### src/rtl/uart_transceiver.sv
// Full-duplex 8N1 UART: TX serialises a byte on an accepted start, RX deserialises rx via a 2-flop sync.
// TX start bit appears the cycle after acceptance; start outside IDLE is ignored (no queueing, no abort).
`timescale 1ns/1ps
module uart_transceiver #(
  parameter int clk_freq  = 50000000,
  parameter int baud_rate = 19200
) (
  input  logic       clk,
  input  logic       rst,
  input  logic       rx,
  input  logic [7:0] tx_data_in,
  input  logic       start,
  output logic [7:0] rx_data_out,
  output logic       tx,
  output logic       tx_active,
  output logic       done_tx
);

  localparam int CPB  = clk_freq / baud_rate;
  localparam int HALF = (CPB / 2 > 0) ? CPB / 2 : 1;
  localparam int CW   = (CPB > 1) ? $clog2(CPB) : 1;
  localparam logic [CW-1:0] CNT_LAST = CW'(CPB - 1);
  localparam logic [CW-1:0] CNT_HALF = CW'(HALF - 1);

  // ---------------------------------------------------------------- TX
  typedef enum logic [2:0] {
    TX_IDLE, TX_START, TX_DATA, TX_STOP, TX_DONE
  } tx_state_e;

  tx_state_e       tx_state_q, tx_state_d;
  logic [CW-1:0]   tx_cnt_q, tx_cnt_d;
  logic [2:0]      tx_bit_q, tx_bit_d;
  logic [7:0]      tx_byte_q, tx_byte_d;
  logic            tx_q, tx_d;
  logic            tx_active_q, tx_active_d;
  logic            done_tx_q, done_tx_d;

  always_ff @(posedge clk or posedge rst) begin
    if (rst) begin
      tx_state_q  <= TX_IDLE;
      tx_cnt_q    <= '0;
      tx_bit_q    <= 3'd0;
      tx_byte_q   <= 8'h00;
      tx_q        <= 1'b1;
      tx_active_q <= 1'b0;
      done_tx_q   <= 1'b0;
    end else begin
      tx_state_q  <= tx_state_d;
      tx_cnt_q    <= tx_cnt_d;
      tx_bit_q    <= tx_bit_d;
      tx_byte_q   <= tx_byte_d;
      tx_q        <= tx_d;
      tx_active_q <= tx_active_d;
      done_tx_q   <= done_tx_d;
    end
  end

  always_comb begin
    tx_state_d = tx_state_q;
    tx_cnt_d   = tx_cnt_q;
    tx_bit_d   = tx_bit_q;
    tx_byte_d  = tx_byte_q;
    unique case (tx_state_q)
      TX_IDLE: begin
        if (start) begin
          tx_byte_d  = tx_data_in;
          tx_cnt_d   = '0;
          tx_state_d = TX_START;
        end
      end
      TX_START: begin
        if (tx_cnt_q == CNT_LAST) begin
          tx_cnt_d   = '0;
          tx_bit_d   = 3'd0;
          tx_state_d = TX_DATA;
        end else begin
          tx_cnt_d = tx_cnt_q + 1'b1;
        end
      end
      TX_DATA: begin
        if (tx_cnt_q == CNT_LAST) begin
          tx_cnt_d = '0;
          tx_bit_d = tx_bit_q + 3'd1;
          if (tx_bit_q == 3'd7) tx_state_d = TX_STOP;
        end else begin
          tx_cnt_d = tx_cnt_q + 1'b1;
        end
      end
      TX_STOP: begin
        if (tx_cnt_q == CNT_LAST) begin
          tx_cnt_d   = '0;
          tx_state_d = TX_DONE;
        end else begin
          tx_cnt_d = tx_cnt_q + 1'b1;
        end
      end
      TX_DONE: tx_state_d = TX_IDLE;
      default: tx_state_d = TX_IDLE;
    endcase

    // Outputs decoded from the next state so the pin comes straight off a flop.
    tx_d        = 1'b1;
    tx_active_d = 1'b0;
    done_tx_d   = 1'b0;
    case (tx_state_d)
      TX_START: begin tx_d = 1'b0;                  tx_active_d = 1'b1; end
      TX_DATA:  begin tx_d = tx_byte_d[tx_bit_d];   tx_active_d = 1'b1; end
      TX_STOP:  begin tx_d = 1'b1;                  tx_active_d = 1'b1; end
      TX_DONE:  done_tx_d = 1'b1;
      default:  ;
    endcase
  end

  assign tx        = tx_q;
  assign tx_active = tx_active_q;
  assign done_tx   = done_tx_q;

  // ---------------------------------------------------------------- RX
  typedef enum logic [1:0] {
    RX_IDLE, RX_START, RX_DATA, RX_STOP
  } rx_state_e;

  logic [1:0]    rx_sync_q;
  logic          rx_s;
  rx_state_e     rx_state_q, rx_state_d;
  logic [CW-1:0] rx_cnt_q, rx_cnt_d;
  logic [2:0]    rx_bit_q, rx_bit_d;
  logic [7:0]    rx_shift_q, rx_shift_d;
  logic [7:0]    rx_data_q, rx_data_d;

  assign rx_s = rx_sync_q[1];

  always_ff @(posedge clk or posedge rst) begin
    if (rst) begin
      rx_sync_q  <= 2'b11;
      rx_state_q <= RX_IDLE;
      rx_cnt_q   <= '0;
      rx_bit_q   <= 3'd0;
      rx_shift_q <= 8'h00;
      rx_data_q  <= 8'h00;
    end else begin
      rx_sync_q  <= {rx_sync_q[0], rx};
      rx_state_q <= rx_state_d;
      rx_cnt_q   <= rx_cnt_d;
      rx_bit_q   <= rx_bit_d;
      rx_shift_q <= rx_shift_d;
      rx_data_q  <= rx_data_d;
    end
  end

  always_comb begin
    rx_state_d = rx_state_q;
    rx_cnt_d   = rx_cnt_q;
    rx_bit_d   = rx_bit_q;
    rx_shift_d = rx_shift_q;
    rx_data_d  = rx_data_q;
    unique case (rx_state_q)
      RX_IDLE: begin
        if (!rx_s) begin
          rx_cnt_d   = '0;
          rx_state_d = RX_START;
        end
      end
      RX_START: begin
        // Half a bit in: a start bit that is no longer low was a glitch.
        if (rx_cnt_q == CNT_HALF) begin
          rx_cnt_d = '0;
          if (!rx_s) begin
            rx_bit_d   = 3'd0;
            rx_state_d = RX_DATA;
          end else begin
            rx_state_d = RX_IDLE;
          end
        end else begin
          rx_cnt_d = rx_cnt_q + 1'b1;
        end
      end
      RX_DATA: begin
        if (rx_cnt_q == CNT_LAST) begin
          rx_cnt_d   = '0;
          rx_shift_d = {rx_s, rx_shift_q[7:1]};
          rx_bit_d   = rx_bit_q + 3'd1;
          if (rx_bit_q == 3'd7) rx_state_d = RX_STOP;
        end else begin
          rx_cnt_d = rx_cnt_q + 1'b1;
        end
      end
      RX_STOP: begin
        if (rx_cnt_q == CNT_LAST) begin
          rx_cnt_d   = '0;
          if (rx_s) rx_data_d = rx_shift_q;
          rx_state_d = RX_IDLE;
        end else begin
          rx_cnt_d = rx_cnt_q + 1'b1;
        end
      end
      default: rx_state_d = RX_IDLE;
    endcase
  end

  assign rx_data_out = rx_data_q;

endmodule

### config.mk
export PLATFORM = asap7
export DESIGN_NAME = uart_transceiver
export DESIGN_NICKNAME = d
export VERILOG_FILES = /design/src/rtl/uart_transceiver.sv
export SDC_FILE = /design/constraint.sdc
export NUM_CORES = 1
export LEC_CHECK = 0
export BUFFER_PORTS_ARGS = -buffer_cell BUFx3_ASAP7_75t_R
export CORE_UTILIZATION = 35
export CORNER = BC
export DETAILED_ROUTE_END_ITERATION = 8
export PLACE_DENSITY = 0.61
export SLEW_MARGIN = 10
export SYNTH_ARGS = -nofsm -noshare
export SYNTH_HDL_FRONTEND = slang
export SYNTH_SLANG_ARGS = --single-unit
### constraint.sdc
# times in ps, capacitances in fF
create_clock -name clk -period 370 [get_ports clk]
set_clock_uncertainty 10 [all_clocks]
set_input_delay 37 -clock clk [delete_from_list [all_inputs] [get_ports clk]]
set_output_delay 37 -clock clk [all_outputs]
set_load 0.5 [all_outputs]
== Yosys cells after proc, flatten, opt, wreduce, memory -nomap -nowiden ==
Index checks and enable logic that the tools add are counted.

* Bits in registers: 64
* Word-level logic and storage cells: 86

* $add $sub $neg: 4
* $lt $le $gt $ge: 1
* Equal/unequal tests: 22
* Mux-type cells: 34
* Reductions and logical operators: 12

{| class="wikitable"
|+ Operators with widths
! cell !! number
|-
| 2-to-1 mux 12 bit || 5
|-
| case mux 12 bit (3 select lines) || 1
|-
| 2-to-1 mux 3 bit || 10
|-
| adder 12 x 1 -> 12 bit (second input constant) || 2
|-
| == test 12 bit (second input constant) || 2
|-
| case mux 12 bit (2 select lines) || 1
|-
| 2-to-1 mux 8 bit || 2
|-
| != test 2 bit (second input constant) || 7
|-
| == test 12 x 11 -> 1 bit (second input constant) || 1
|-
| == test 3 x 2 -> 1 bit (second input constant) || 4
|-
| 2-to-1 mux 2 bit || 6
|-
| case mux 3 bit (2 select lines) || 2
|-
| case mux 3 bit (4 select lines) || 1
|-
| == test 3 bit (second input constant) || 3
|-
| case mux 2 bit (4 select lines) || 1
|-
| adder 3 x 1 -> 3 bit (second input constant) || 2
|-
| == test 3 x 1 -> 1 bit (second input constant) || 2
|-
| OR reduction 3 bit || 2
|-
| AND reduction 5 bit || 1
|-
| == test 2 bit (second input constant) || 2
|-
| less-than comparator 3 x 4 -> 1 bit (second input constant) || 1
|-
| AND reduction 2 bit || 2
|-
| AND reduction 4 bit || 1
|-
| nonzero test 2 bit || 2
|-
| 8 further kinds || 10
|}

== Longest topological paths before layout ==
Gate-level depths: netlist of the first run.

* Depth in word-level cells: 7
* Gate-level depth with buffers: 9
* Gate-level depth less buffers: 8

== Worst setup path after synthesis of the first run ==
OpenSTA, ideal clock, no wires.

* Path type: register -> register
* From: reg tx_cnt_q[8]
* To: reg tx_cnt_q[9]
* Setup time: 5.9 ps
* Arrival time: 263.2 ps
* Setup slack: 90.9 ps
* Stages on the path, launching flop included: 8
* Period minus slack after synthesis: 279.1 ps
* Cells stage by stage: DFFASRHQNx1 AND2x4 AND5x2 AO21x2 AOI221x1 OR5x1 OR4x1 OA211x2

* Longest elaborated chain between the ends: 3
* Elaborated cells on any way between the ends: 4
* Classes of those cells: 1 x add/sub; 1 x eq/ne; 2 x mux

{| class="wikitable"
|+ RTL lines
! what !! RTL line !! RTL
|-
| start, declared || 31 || <nowiki>logic [CW-1:0] tx_cnt_q, tx_cnt_d;</nowiki>
|-
| start signal, assigned || 49 || <nowiki>tx_cnt_q <= tx_cnt_d;</nowiki>
|-
| adder 12 x 1 -> 12 bit or == test 12 bit (tied branches) || -- ||
|-
| 2-to-1 mux 12 bit * || 72, 81, 90 ||
|-
| case mux 12 bit (2 select lines) * || 63 || <nowiki>unique case (tx_state_q)</nowiki>
|}

Mark *: on every way between the ends. The rest lies on a longest branch, timed or not.
A chain may end at the register's enable or synchronous reset.

== Final worst setup path of the first run ==
* From: reg tx_state_q[0]
* To: reg tx_cnt_q[9]

* Longest elaborated chain between the ends: 4
* Elaborated cells on any way between the ends: 9
* Classes of those cells: 4 x eq/ne; 1 x mux; 4 x reduce/logical

{| class="wikitable"
|+ RTL lines
! what !! RTL line !! RTL
|-
| start, declared || 30 || <nowiki>tx_state_e tx_state_q, tx_state_d;</nowiki>
|-
| start signal, assigned || 48 || <nowiki>tx_state_q <= tx_state_d;</nowiki>
|-
| == test 3 x 2 -> 1 bit or == test 3 x 1 -> 1 bit (tied branches) || 63 ||
|-
| OR reduction 3 bit (no line) || -- ||
|-
| nonzero test 2 bit (no line) || -- ||
|-
| AND reduction 2 bit (no line) || -- ||
|}

Parallel ways exist; a longest one is shown, timed or not.

==> impl_metrics.ini, run 1 <==
[sta]
final.setup.worst_slack_ps = 71.40
unrepaired_setup_endpoints_after_global_routing = false
report.final.slew_viol_count = 0
timing.final.crit_share_pct = 80.70
worst_pin_slew_ps = 118.5
fin_crit_ps = 298.6
finalHoldViolCount = 0
finalSetupTns_ps = 0
timing.final.setup_violations = 0
timing.max_slew.rel_slack_pct = 62.95
max_freq_mhz = 3349

[place]
gp_congestion = 0.5311
hpwl_um = 606.2
count_of_input_and_output_buffers = 22
dp_worst_setup_slack_ps = 78.76

[route]
topRoutingLayerUsed = M5
post_drt_via_cell_ratio = 6.389
drt_iter0_markers = 79
route.m4.wl_um = 54
drtAntennaViolNets = 0
drcViolationCount = 0
route.final.wire_length_um = 865
m2_wirelength_um = 352
m3_routed_wirelength_um = 434
drt_first_pass_iters = 4
routedWlPerCell_um = 1.632
num_vias = 3386

[logic_synthesis]
post_synth_fa_ha_maj_area_fraction_pct = 0
count_of_mapped_cells_out_of_synthesis = 346
synthSimpleGateAreaFrac_pct = 21.95
synth.yosys.seq_area_share_pct = 47.12
asyncSetResetFlopFracSynth_pct = 100.0
synth-compound-area-share_pct = 22.35
synth_top_flop_cell = DFFASRHQNx1_ASAP7_75t_R
synthXorXnorAreaFrac_pct = 1.582
synth_seq_cells = 63
yosysWarnings = 1
synth_cell_types = 39
mappedNetlistArea_um2 = 50.68
synth_comb_area_leader = compound AO/OA/AOI/OAI gates
postSynthAreaPerCell_um2 = 0.1465

[floorplanning]
die_w_um = 14.03
die_area_um2 = 196.9
die_h_um = 14.03
start_util_pct = 35.59
rows = 44
boundaryPins = 23
fp.coreArea_um2 = 142.4

[setup_path]
worstSetupPathType = flip-flop to flip-flop
required_ps = 402
cp_data_arrival_time_ps = 331
cp_max_fo = 11
worst_setup_path_end_kind = flip-flop
timing.critical_path.from_type = flip-flop
worst_reg2reg_path_length_in_cells = 7
timing.critical_path.from = tx_state_q[0]$_DFF_PP0_
regToRegSetupSlack_ps = 71
r2r-end = tx_cnt_q[9]$_DFFE_PP0P_
rr_startpoint = tx_state_q[0]$_DFF_PP0_

[grt]
grt_start_max_net_pins = 33
first_global_vias = 3111
global_route.usage.total_pct = 5.631
grt_first_pass_wirelength_mm = 1.441
grt_remaining_overflow = 0

[layout]
final_layout_size_suffix_gt1_share_pct = 26.70
layout.filler_cells = 697
net_count_final = 449
n_antenna_cell = 0
layout-area-overhead-vs-synth_pct = 17.41

[run]
maxCapViolCount = 0

[clock_network]
ctsRootBufferMaster = BUFx4_ASAP7_75t_R
cts_max_level = 3
worst_setup_hold_path_clk_slew_ps = 16
cts_sink_cnt = 63
clk_latency_ps = 46
ctsLongestPathBuffers = 2
tritoncts = built
postCtsSetupBuffers = 0
total_clock_buffers_created_by_cts = 9

[outcome]
outcome = finished clean

[pwr]
ir_worst_vdd_mv = 2.195
post-layout-total-power_uw = 592.7
static-leakage-power_uw = 0.02947
power.density_cell_area_nw_per_um2 = 9962

[min_path]
holdCritPathClass = input port to asynchronous set/reset pin
==> metal layers <==
| layer | vias up | global-route usage (%) |
|---|---|---|
| M1 | 1329 | - |
| M2 | 1910 | 12.71 |
| M3 | 124 | 11.08 |
| M4 | 23 | 1.667 |
| M5 | 0 | 2.059 |
| M6 | 0 | 0 |
| M7 | - | 0 |
==> power breakdown <==
part | leakage [µW] | switching, µW | internal [µW]
clock network | 0.00170 | 98.6 | 129
registers | 0.00667 | 31.1 | 208
logic | 0.0211 | 56.7 | 69.3
total | 0.0295 | 186 | 406
==> worst max-delay path by stage <==
stage / to / slack, ps / cells past startpoint
floorplan: tx_cnt_q[9]$_DFFE_PP0P_ / 91 / 7
global placement: tx_cnt_q[9]$_DFFE_PP0P_ / 82 / 7
detailed placement: tx_cnt_q[9]$_DFFE_PP0P_ / 79 / 7
CTS: tx_cnt_q[9]$_DFFE_PP0P_ / 75 / 7
global route: tx_cnt_q[9]$_DFFE_PP0P_ / 63 / 7
finish: tx_cnt_q[9]$_DFFE_PP0P_ / 71 / 7
==> placed cells by master (no fill, tap or decap), drive strengths merged, types with 3 or more instances in the layout <==
| cell | Yosys | final |
|---|---|---|
| TIEHI | 1 | 63 |
| AO221 | 4 | 4 |
| BUF | 18 | 49 |
| AND3 | 19 | 19 |
| NAND2 | 18 | 18 |
| OA211 | 6 | 6 |
| AND2 | 14 | 14 |
| OR2 | 3 | 3 |
| NOR3 | 3 | 3 |
| AND4 | 8 | 8 |
| INV | 46 | 49 |
| OA21 | 28 | 28 |
| OR3 | 8 | 8 |
| DFFASRHQN | 63 | 63 |
| XNOR2 | 3 | 3 |
| OAI21 | 16 | 16 |
| AOI21 | 9 | 9 |
| AO31 | 3 | 3 |
| NOR2 | 18 | 18 |
| OR5 | 5 | 5 |
| AO21 | 23 | 23 |
| AND5 | 7 | 7 |
| OR4 | 11 | 11 |
==> final cells by class <==
type	instances	area, µm²	area share, %
Timing Repair Buffer	36	2.974	4.999
Tie cell	63	2.756	4.631
Multi-Input combinational cell	218	23.26	39.08
Clock inverter	3	0.2479	0.4166
Clock buffer	13	1.793	3.014
Inverter	46	2.027	3.406
Tap cell	88	2.566	4.313
Sequential cell	63	23.88	40.14
==> per-stage QoR <==
stage                     std cells  instance area (µm²)  util, %  hold WS, ps
final                           530                59.50    41.78        5.600
after global routing            530                59.50    41.78        3.487
after CTS                       528                59.36    41.68       0.3533
after detailed placement        502                56.59    39.73        21.26
after global placement          502                56.59    39.73        21.34
after floorplan                 408                53.39        -        17.03
==> worst max-delay path: stages (launching register included) <==
cell and delay (ps):
DFFASRHQNx1_ASAP7_75t_R 68, INVx1_ASAP7_75t_R 32, AND2x2_ASAP7_75t_R 22, AO21x2_ASAP7_75t_R 15, AOI221x1_ASAP7_75t_R 37, OR5x1_ASAP7_75t_R 53, OR4x1_ASAP7_75t_R 29, OA211x2_ASAP7_75t_R 26
==> flip-flops by register name, indices dropped and copies added, names as in the netlist <==
| name | count |
|---|---|
| done_tx | 1 |
| rx_bit_q | 3 |
| rx_cnt_q | 12 |
| rx_data_out | 8 |
| rx_shift_q | 8 |
| rx_state_q | 2 |
| rx_sync_q | 2 |
| tx | 1 |
| tx_active | 1 |
| tx_bit_q | 3 |
| tx_byte_q | 8 |
| tx_cnt_q | 12 |
| tx_state_q | 2 |
==> kinds of logic after synthesis <==
family                 Yosys count
AND/OR/NAND/NOR                114
AO/OA/AOI/OAI                   99
buffers and inverters           64
flip-flops                      63
XOR/XNOR                         5
other                            1
==> Yosys cell counts (2+ instances only) <==
cell                      n  area, µm²
OR4x1_ASAP7_75t_R        10      1.021
OR5x1_ASAP7_75t_R         5     0.5832
AO221x1_ASAP7_75t_R       4     0.5832
AO32x1_ASAP7_75t_R        2     0.2333
BUFx4f_ASAP7_75t_R        2     0.2333
AND3x1_ASAP7_75t_R       19      1.662
AOI21x1_ASAP7_75t_R       9      1.050
NOR3x1_ASAP7_75t_R        3     0.4811
XNOR2x2_ASAP7_75t_R       3     0.4811
AO31x2_ASAP7_75t_R        3     0.6998
OAI21x1_ASAP7_75t_R      16      1.866
INVx1_ASAP7_75t_R        46      2.012
DFFASRHQNx1_ASAP7_75t_R  63      23.88
AND5x1_ASAP7_75t_R        6     0.6998
OR2x2_ASAP7_75t_R         3     0.2624
OAI22x1_ASAP7_75t_R       2     0.2916
OA21x2_ASAP7_75t_R       28      2.858
NAND2x1_ASAP7_75t_R      18      1.575
AOI221x1_ASAP7_75t_R      2     0.4082
OR3x1_ASAP7_75t_R         7     0.6124
OA211x2_ASAP7_75t_R       6     0.6998
XOR2x2_ASAP7_75t_R        2     0.3208
BUFx2_ASAP7_75t_R        14      1.021
AO21x1_ASAP7_75t_R       22      1.925
AND2x2_ASAP7_75t_R       13      1.137
NOR2x1_ASAP7_75t_R       18      1.575
AND4x1_ASAP7_75t_R        7     0.7144
AOI22x1_ASAP7_75t_R       2     0.2916
==> repair_timing <==
item,CTS,global route
setup endpoints to repair,0,0
resized for setup,0,0
hold buffers,10,2
endpoints found under the hold margin,9,6
Note: power is estimated with default switching activity, not from simulation.
==> run 2: changes to the inputs <==
==> constraint.sdc (replaced) <==
# times in ps, capacitances in fF
create_clock -name clk -period 300 [get_ports clk]
set_clock_uncertainty 10 [all_clocks]
set_input_delay 30 -clock clk [delete_from_list [all_inputs] [get_ports clk]]
set_output_delay 30 -clock clk [all_outputs]
set_load 0.5 [all_outputs]
==> run 2 against run 1 <==
Compared with the run above: first-iteration DRC count did not move; global-route usage rose by 0.054 points; wire length rose by 2.1%; setup slack got worse by 45 ps; utilization rose by 0.83 points; sequential share of layout area fell by 0.78 points; critical path depth rose by 1; register-to-register slack got worse by 45 ps; largest cell class unchanged; combinational power rose by 35%; power rose by 18%; final cell count rose by 3.0%; via count rose by 5.1%.
==> impl_metrics.ini, run 2 (synthesized netlist as in run 1, its figures left out) <==
[layout]
biggestRegsByFlops = rx_cnt_q x12, tx_cnt_q x12
final_cell_count_no_fill = 546
n_antenna_cell = 0
final_layout_size_suffix_gt1_share_pct = 29.26
layout.filler_cells = 736
net_count_final = 467
layout-area-overhead-vs-synth_pct = 19.74
final_cell_mix = DFFASRHQNx1_ASAP7_75t_R (63), TIEHIx1_ASAP7_75t_R (63), INVx1_ASAP7_75t_R (45)

[outcome]
outcome = finished clean

[setup_path]
worst_setup_path_end_kind = flip-flop
critical-path-slowest-cell = DFFASRHQNx1_ASAP7_75t_R
cp_data_arrival_time_ps = 297
cp_max_fo = 7
required_ps = 323
path_buf_inv = 1
rr_startpoint = tx_cnt_q[1]$_DFFE_PP0P_
timing.critical_path.from = tx_cnt_q[1]$_DFFE_PP0P_
crit_path_max_incr_delay_ps = 59
timing.critical_path.max_delay_family = simple AND/OR/NAND/NOR gates
timing.critical_path.cells = NOR2x1, AND5x2, AO21x2, AOI221x1, BUFx3, OR3x4, XNOR2x2, AND2x2
timing.critical_path.from_type = flip-flop
worstSetupPathType = flip-flop to flip-flop

[clock_network]
cts_max_level = 3
total_clock_buffers_created_by_cts = 9
tritoncts = built
ctsRootBufferMaster = BUFx4_ASAP7_75t_R
ctsLongestPathBuffers = 2
clk_latency_ps = 45
postCtsSetupBuffers = 0
cts_sink_cnt = 63
worst_setup_hold_path_clk_slew_ps = 15

[place]
gp_congestion = 0.5299
hpwl_um = 623.1
count_of_input_and_output_buffers = 22
dpl.cell_count = 512

[route]
drt_first_pass_iters = 4
route.final.wire_length_um = 883
num_vias = 3560
post_drt_via_cell_ratio = 6.520
m3_routed_wirelength_um = 450
routedWlPerCell_um = 1.617
drtAntennaViolNets = 0
drcViolationCount = 0
m2_wirelength_um = 353
drt_iter0_markers = 79
route.m4.wl_um = 55

[pwr]
power.density_cell_area_nw_per_um2 = 11500
comb_power_share_pct = 24.3
p_sw_share_pct = 30.94
internal_power_uw = 482.0
seq_pwr_share_pct = 41.7
pwr-share-clk_pct = 34.0
p_sw_uw = 215.9
static-leakage-power_uw = 0.03070
ir_worst_vdd_mv = 2.387

[run]
maxCapViolCount = 0

[min_path]
holdCritStartpoint = rx
holdCritPathClass = input port to flip-flop

[grt]
grt_start_max_net_pins = 35
grt_first_pass_wirelength_mm = 1.470
grt_remaining_overflow = 0
global_route.usage.total_pct = 5.684
first_global_vias = 3222

[sta]
finalHoldViolCount = 0
report.final.slew_viol_count = 0
timing.max_slew.rel_slack_pct = 62.53
max_freq_mhz = 3648
timing.final.setup_violations = 0
timing.final.crit_share_pct = 91.36
finalSetupTns_ps = 0
worst_pin_slew_ps = 119.9
unrepaired_setup_endpoints_after_global_routing = false
fin_crit_ps = 274.1

[floorplanning]
die_area_um2 = 196.9
fp.coreArea_um2 = 142.4
rows = 44
die_h_um = 14.03
boundaryPins = 23
start_util_pct = 35.59
die_w_um = 14.03
run 2: cell types whose count changed in the layout (fill, tap and decap cells not counted):
| cell | delta |
|---|---|
| INVx4_ASAP7_75t_R | -2 |
| BUFx3_ASAP7_75t_R | +8 |
| BUFx2_ASAP7_75t_R | +10 |
| BUFx8_ASAP7_75t_R | +1 |
| INVx3_ASAP7_75t_R | -1 |
| BUFx6f_ASAP7_75t_R | +2 |
| BUFx12_ASAP7_75t_R | -2 |
run 2: path summary, 6_finish.rpt:
kind	endpoint	slack (ps)	depth (start not counted)
setup / recovery	tx_cnt_q[2]$_DFFE_PP0P_	26	8
hold / removal	rx_sync_q[0]$_DFF_PP1_	8	4
setup reg to reg	tx_cnt_q[2]$_DFFE_PP0P_	26	8
hold reg to reg	rx_sync_q[1]$_DFF_PP1_	20	1
max in group asynchronous	rx_cnt_q[9]$_DFFE_PP0P_	204	4
min in group asynchronous	tx_cnt_q[7]$_DFFE_PP0P_	9	3
run 2: area by class of cell:
| class | count | area (µm²) | share of cell area (%) |
|---|---|---|---|
| Tap cell | 88 | 2.566 | 4.229 |
| Timing Repair Buffer | 54 | 4.549 | 7.496 |
| Inverter | 46 | 2.027 | 3.340 |
| Multi-Input combinational cell | 218 | 23.26 | 38.32 |
| Tie cell | 63 | 2.756 | 4.541 |
| Sequential cell | 63 | 23.88 | 39.36 |
| Clock buffer | 14 | 1.648 | 2.715 |
run 2: what timing repair did:
item | in CTS | in global routing
hold buffers | 18 | 2
hold endpoints to repair | 26 | 2
resized for setup | 0 | 0
run 2: metal layers:
layer	GRT usage (%)	vias to the layer above	part of all wire [%]
M3	11.35	155	51
M5	2.419	2	2.6
M7	0	-	0
M2	12.93	2022	40
M1	-	1363	-
M6	0	0	0
M4	1.037	18	6.2
run 2: tightest hold or removal path: cells and delay by family:
kind,cells,cell delay [ps]
buf+inv,4,46
run 2: power groups by stage:
stage | registers, µW | logic (µW) | clock network [µW]
after floorplan | 286 | 154 | 0
after global placement | 296 | 162 | 0
after detailed placement | 296 | 163 | 0
after CTS | 291 | 169 | 242
after global routing | 293 | 178 | 252
final | 291 | 170 | 237
run 2: metrics by stage:
stage                     hold WS (ps)  setup slack, ps  power, µW  cell area (µm²)  util (%)
after floorplan                  10.03            20.89      440.2            53.39         -
after global placement           20.90            31.36      458.0            57.58     40.43
after detailed placement         20.59            28.39      459.8            57.58     40.43
after CTS                       0.1218            27.05      701.9            60.54     42.51
after global routing             5.704            19.53      723.2            60.68     42.61
final                            7.923            25.91      698.0            60.68     42.61
==> run 3: changes to the inputs <==
==> constraint.sdc (replaced) <==
# times in ps, capacitances in fF
create_clock -name clk -period 271 [get_ports clk]
set_clock_uncertainty 10 [all_clocks]
set_input_delay 27.1 -clock clk [delete_from_list [all_inputs] [get_ports clk]]
set_output_delay 27.1 -clock clk [all_outputs]
set_load 0.5 [all_outputs]
==> run 3 against run 2 <==
Compared with the run above: final cell count grew 3.8%; non-clock buffer count grew 19; die area is the same; setup slack lost 25 ps; via count grew 1.4%; wire length grew 2.0%.
==> impl_metrics.ini, run 3 (synthesized netlist as in run 1, its figures left out) <==
[route]
drt_iter0_markers = 38
drtAntennaViolNets = 0
num_vias = 3610
routedWlPerCell_um = 1.589
route.final.wire_length_um = 901
drcViolationCount = 0
drt_first_pass_iters = 3
post_drt_via_cell_ratio = 6.367

[layout]
n_antenna_cell = 0
final-seq-area_um2 = 23.88
multi_input_area_um2 = 23.26
fin_util_pct = 44.04
biggestRegsByFlops = rx_cnt_q x12, tx_cnt_q x12
layout-area-overhead-vs-synth_pct = 23.76
net_count_final = 486
layout.filler_cells = 677
final_layout_size_suffix_gt1_share_pct = 32.36
final_cell_mix = DFFASRHQNx1_ASAP7_75t_R (63), TIEHIx1_ASAP7_75t_R (63), BUFx3_ASAP7_75t_R (51)

[grt]
grt_first_pass_wirelength_mm = 1.501
global_route.usage.total_pct = 5.863
first_global_vias = 3409
grt_start_max_net_pins = 30
grt.busiest_layer = M2
global_route_m4_utilization_pct = 1.037
m2_usage_pct = 12.52
grt_remaining_overflow = 0
grt_use_m3_pct = 12.35

[floorplanning]
start_util_pct = 35.59
die_area_um2 = 196.9
rows = 44
die_h_um = 14.03
die_w_um = 14.03
boundaryPins = 23
fp.coreArea_um2 = 142.4

[setup_path]
timing.critical_path.max_delay_family = simple AND/OR/NAND/NOR gates
required_ps = 304
timing.critical_path.from_type = flip-flop
critical-path-slowest-cell = OR5x1_ASAP7_75t_R
cp_max_fo = 6
path_buf_inv = 0
crit_cells = 7
crit_path_max_incr_delay_ps = 53
cp_data_arrival_time_ps = 303
worst_reg2reg_path_length_in_cells = 7
timing.critical_path.cells = AND2x4, AND5x2, AO21x2, AOI221x1, OR5x1, OR4x1, OA211x2
worstSetupPathType = flip-flop to flip-flop
worst_setup_path_end_kind = flip-flop

[pwr]
static-leakage-power_uw = 0.03342
power.density_cell_area_nw_per_um2 = 13340
ir_worst_vdd_mv = 3.425

[clock_network]
ctsRootBufferMaster = BUFx4_ASAP7_75t_R
cts_sink_cnt = 63
cts_max_level = 3
clk_latency_ps = 46
total_clock_buffers_created_by_cts = 9
ctsLongestPathBuffers = 2
post_cts.resized_instances = 0
worst_setup_hold_path_clk_slew_ps = 16
tritoncts = built

[sta]
max_freq_mhz = 3708
finalHoldViolCount = 0
report.final.slew_viol_count = 0
fin_crit_ps = 269.7
timing.final.setup_violations = 0
final.setup.worst_slack_ps = 1.330
timing.final.crit_share_pct = 99.51
worst_pin_slew_ps = 102.0
unrepaired_setup_endpoints_after_global_routing = true
whs_ps = 4.686
timing.max_slew.rel_slack_pct = 68.12

[place]
gp_congestion = 0.5307
dp_worst_setup_slack_ps = 4.806
count_of_input_and_output_buffers = 22
hpwl_um = 657.9

[outcome]
outcome = finished clean

[run]
maxCapViolCount = 0

[min_path]
worstHoldPathCells = 4
holdCritPathClass = input port to flip-flop
-- run 3: cell types whose count changed in the layout (fill, tap and decap cells not counted), sizes merged --
cell	previous run	this run
INV	46	47
BUF	68	88
-- run 3: worst reg2reg max path, stage by stage (launching register included) --
cell and delay [ps]:
DFFASRHQNx1_ASAP7_75t_R 46, AND2x4_ASAP7_75t_R 17, AND5x2_ASAP7_75t_R 33, AO21x2_ASAP7_75t_R 20, AOI221x1_ASAP7_75t_R 32, OR5x1_ASAP7_75t_R 54, OR4x1_ASAP7_75t_R 30, OA211x2_ASAP7_75t_R 26
-- run 3: stage by stage --
| stage | cells | power (µW) | TNS (ps) | instance area, µm² |
|---|---|---|---|---|
| CTS | 560 | 840.0 | 0 | 62.13 |
| finish | 567 | 836.7 | 0 | 62.72 |
| global route | 567 | 863.1 | -2.336 | 62.72 |
| detailed placement | 524 | 522.2 | 0 | 58.57 |
| floorplan | 408 | 487.3 | 0 | 53.39 |
| global placement | 524 | 520.8 | 0 | 58.57 |
-- run 3: worst paths after layout --
check / start / endpoint / slack (ps)
min: rx / rx_sync_q[0]$_DFF_PP1_ / 5
min reg2reg: rx_sync_q[0]$_DFF_PP1_ / rx_sync_q[1]$_DFF_PP1_ / 22
min in group asynchronous: rst / tx_cnt_q[8]$_DFFE_PP0P_ / 10
max: tx_cnt_q[7]$_DFFE_PP0P_ / tx_cnt_q[9]$_DFFE_PP0P_ / 1
max reg2reg: tx_cnt_q[7]$_DFFE_PP0P_ / tx_cnt_q[9]$_DFFE_PP0P_ / 1
max in group asynchronous: rst / tx_state_q[0]$_DFF_PP0_ / 175
-- run 3: where the power goes --
group          leakage, µW  switching, µW  internal [µW]
clock              0.00172            124            188
combinational       0.0250           99.2            115
sequential         0.00667           26.9            284
total               0.0334            250            587
-- run 3: metal layers --
| metal | vias up | wire length, µm |
|---|---|---|
| M7 | - | 0 |
| M6 | 0 | 0 |
| M5 | 0 | 30 |
| M4 | 27 | 54 |
| M3 | 132 | 473 |
| M2 | 2048 | 343 |
| M1 | 1403 | - |
-- run 3: timing repair --
item                                   4_1_cts  5_1_grt
endpoints found under the hold margin       33        2
hold buffers                                20        1
setup buffers                                0        6
setup endpoints to repair                    0        2
-- run 3: layout make-up --
class | instances | area share [%]
inverter | 46 | 3.231
timing repair buffer | 73 | 9.786
clock buffer | 15 | 3.231
tap | 88 | 4.091
tie | 63 | 4.393
multi-input combinational | 218 | 37.08
clock inverter | 1 | 0.1162
sequential | 63 | 38.08
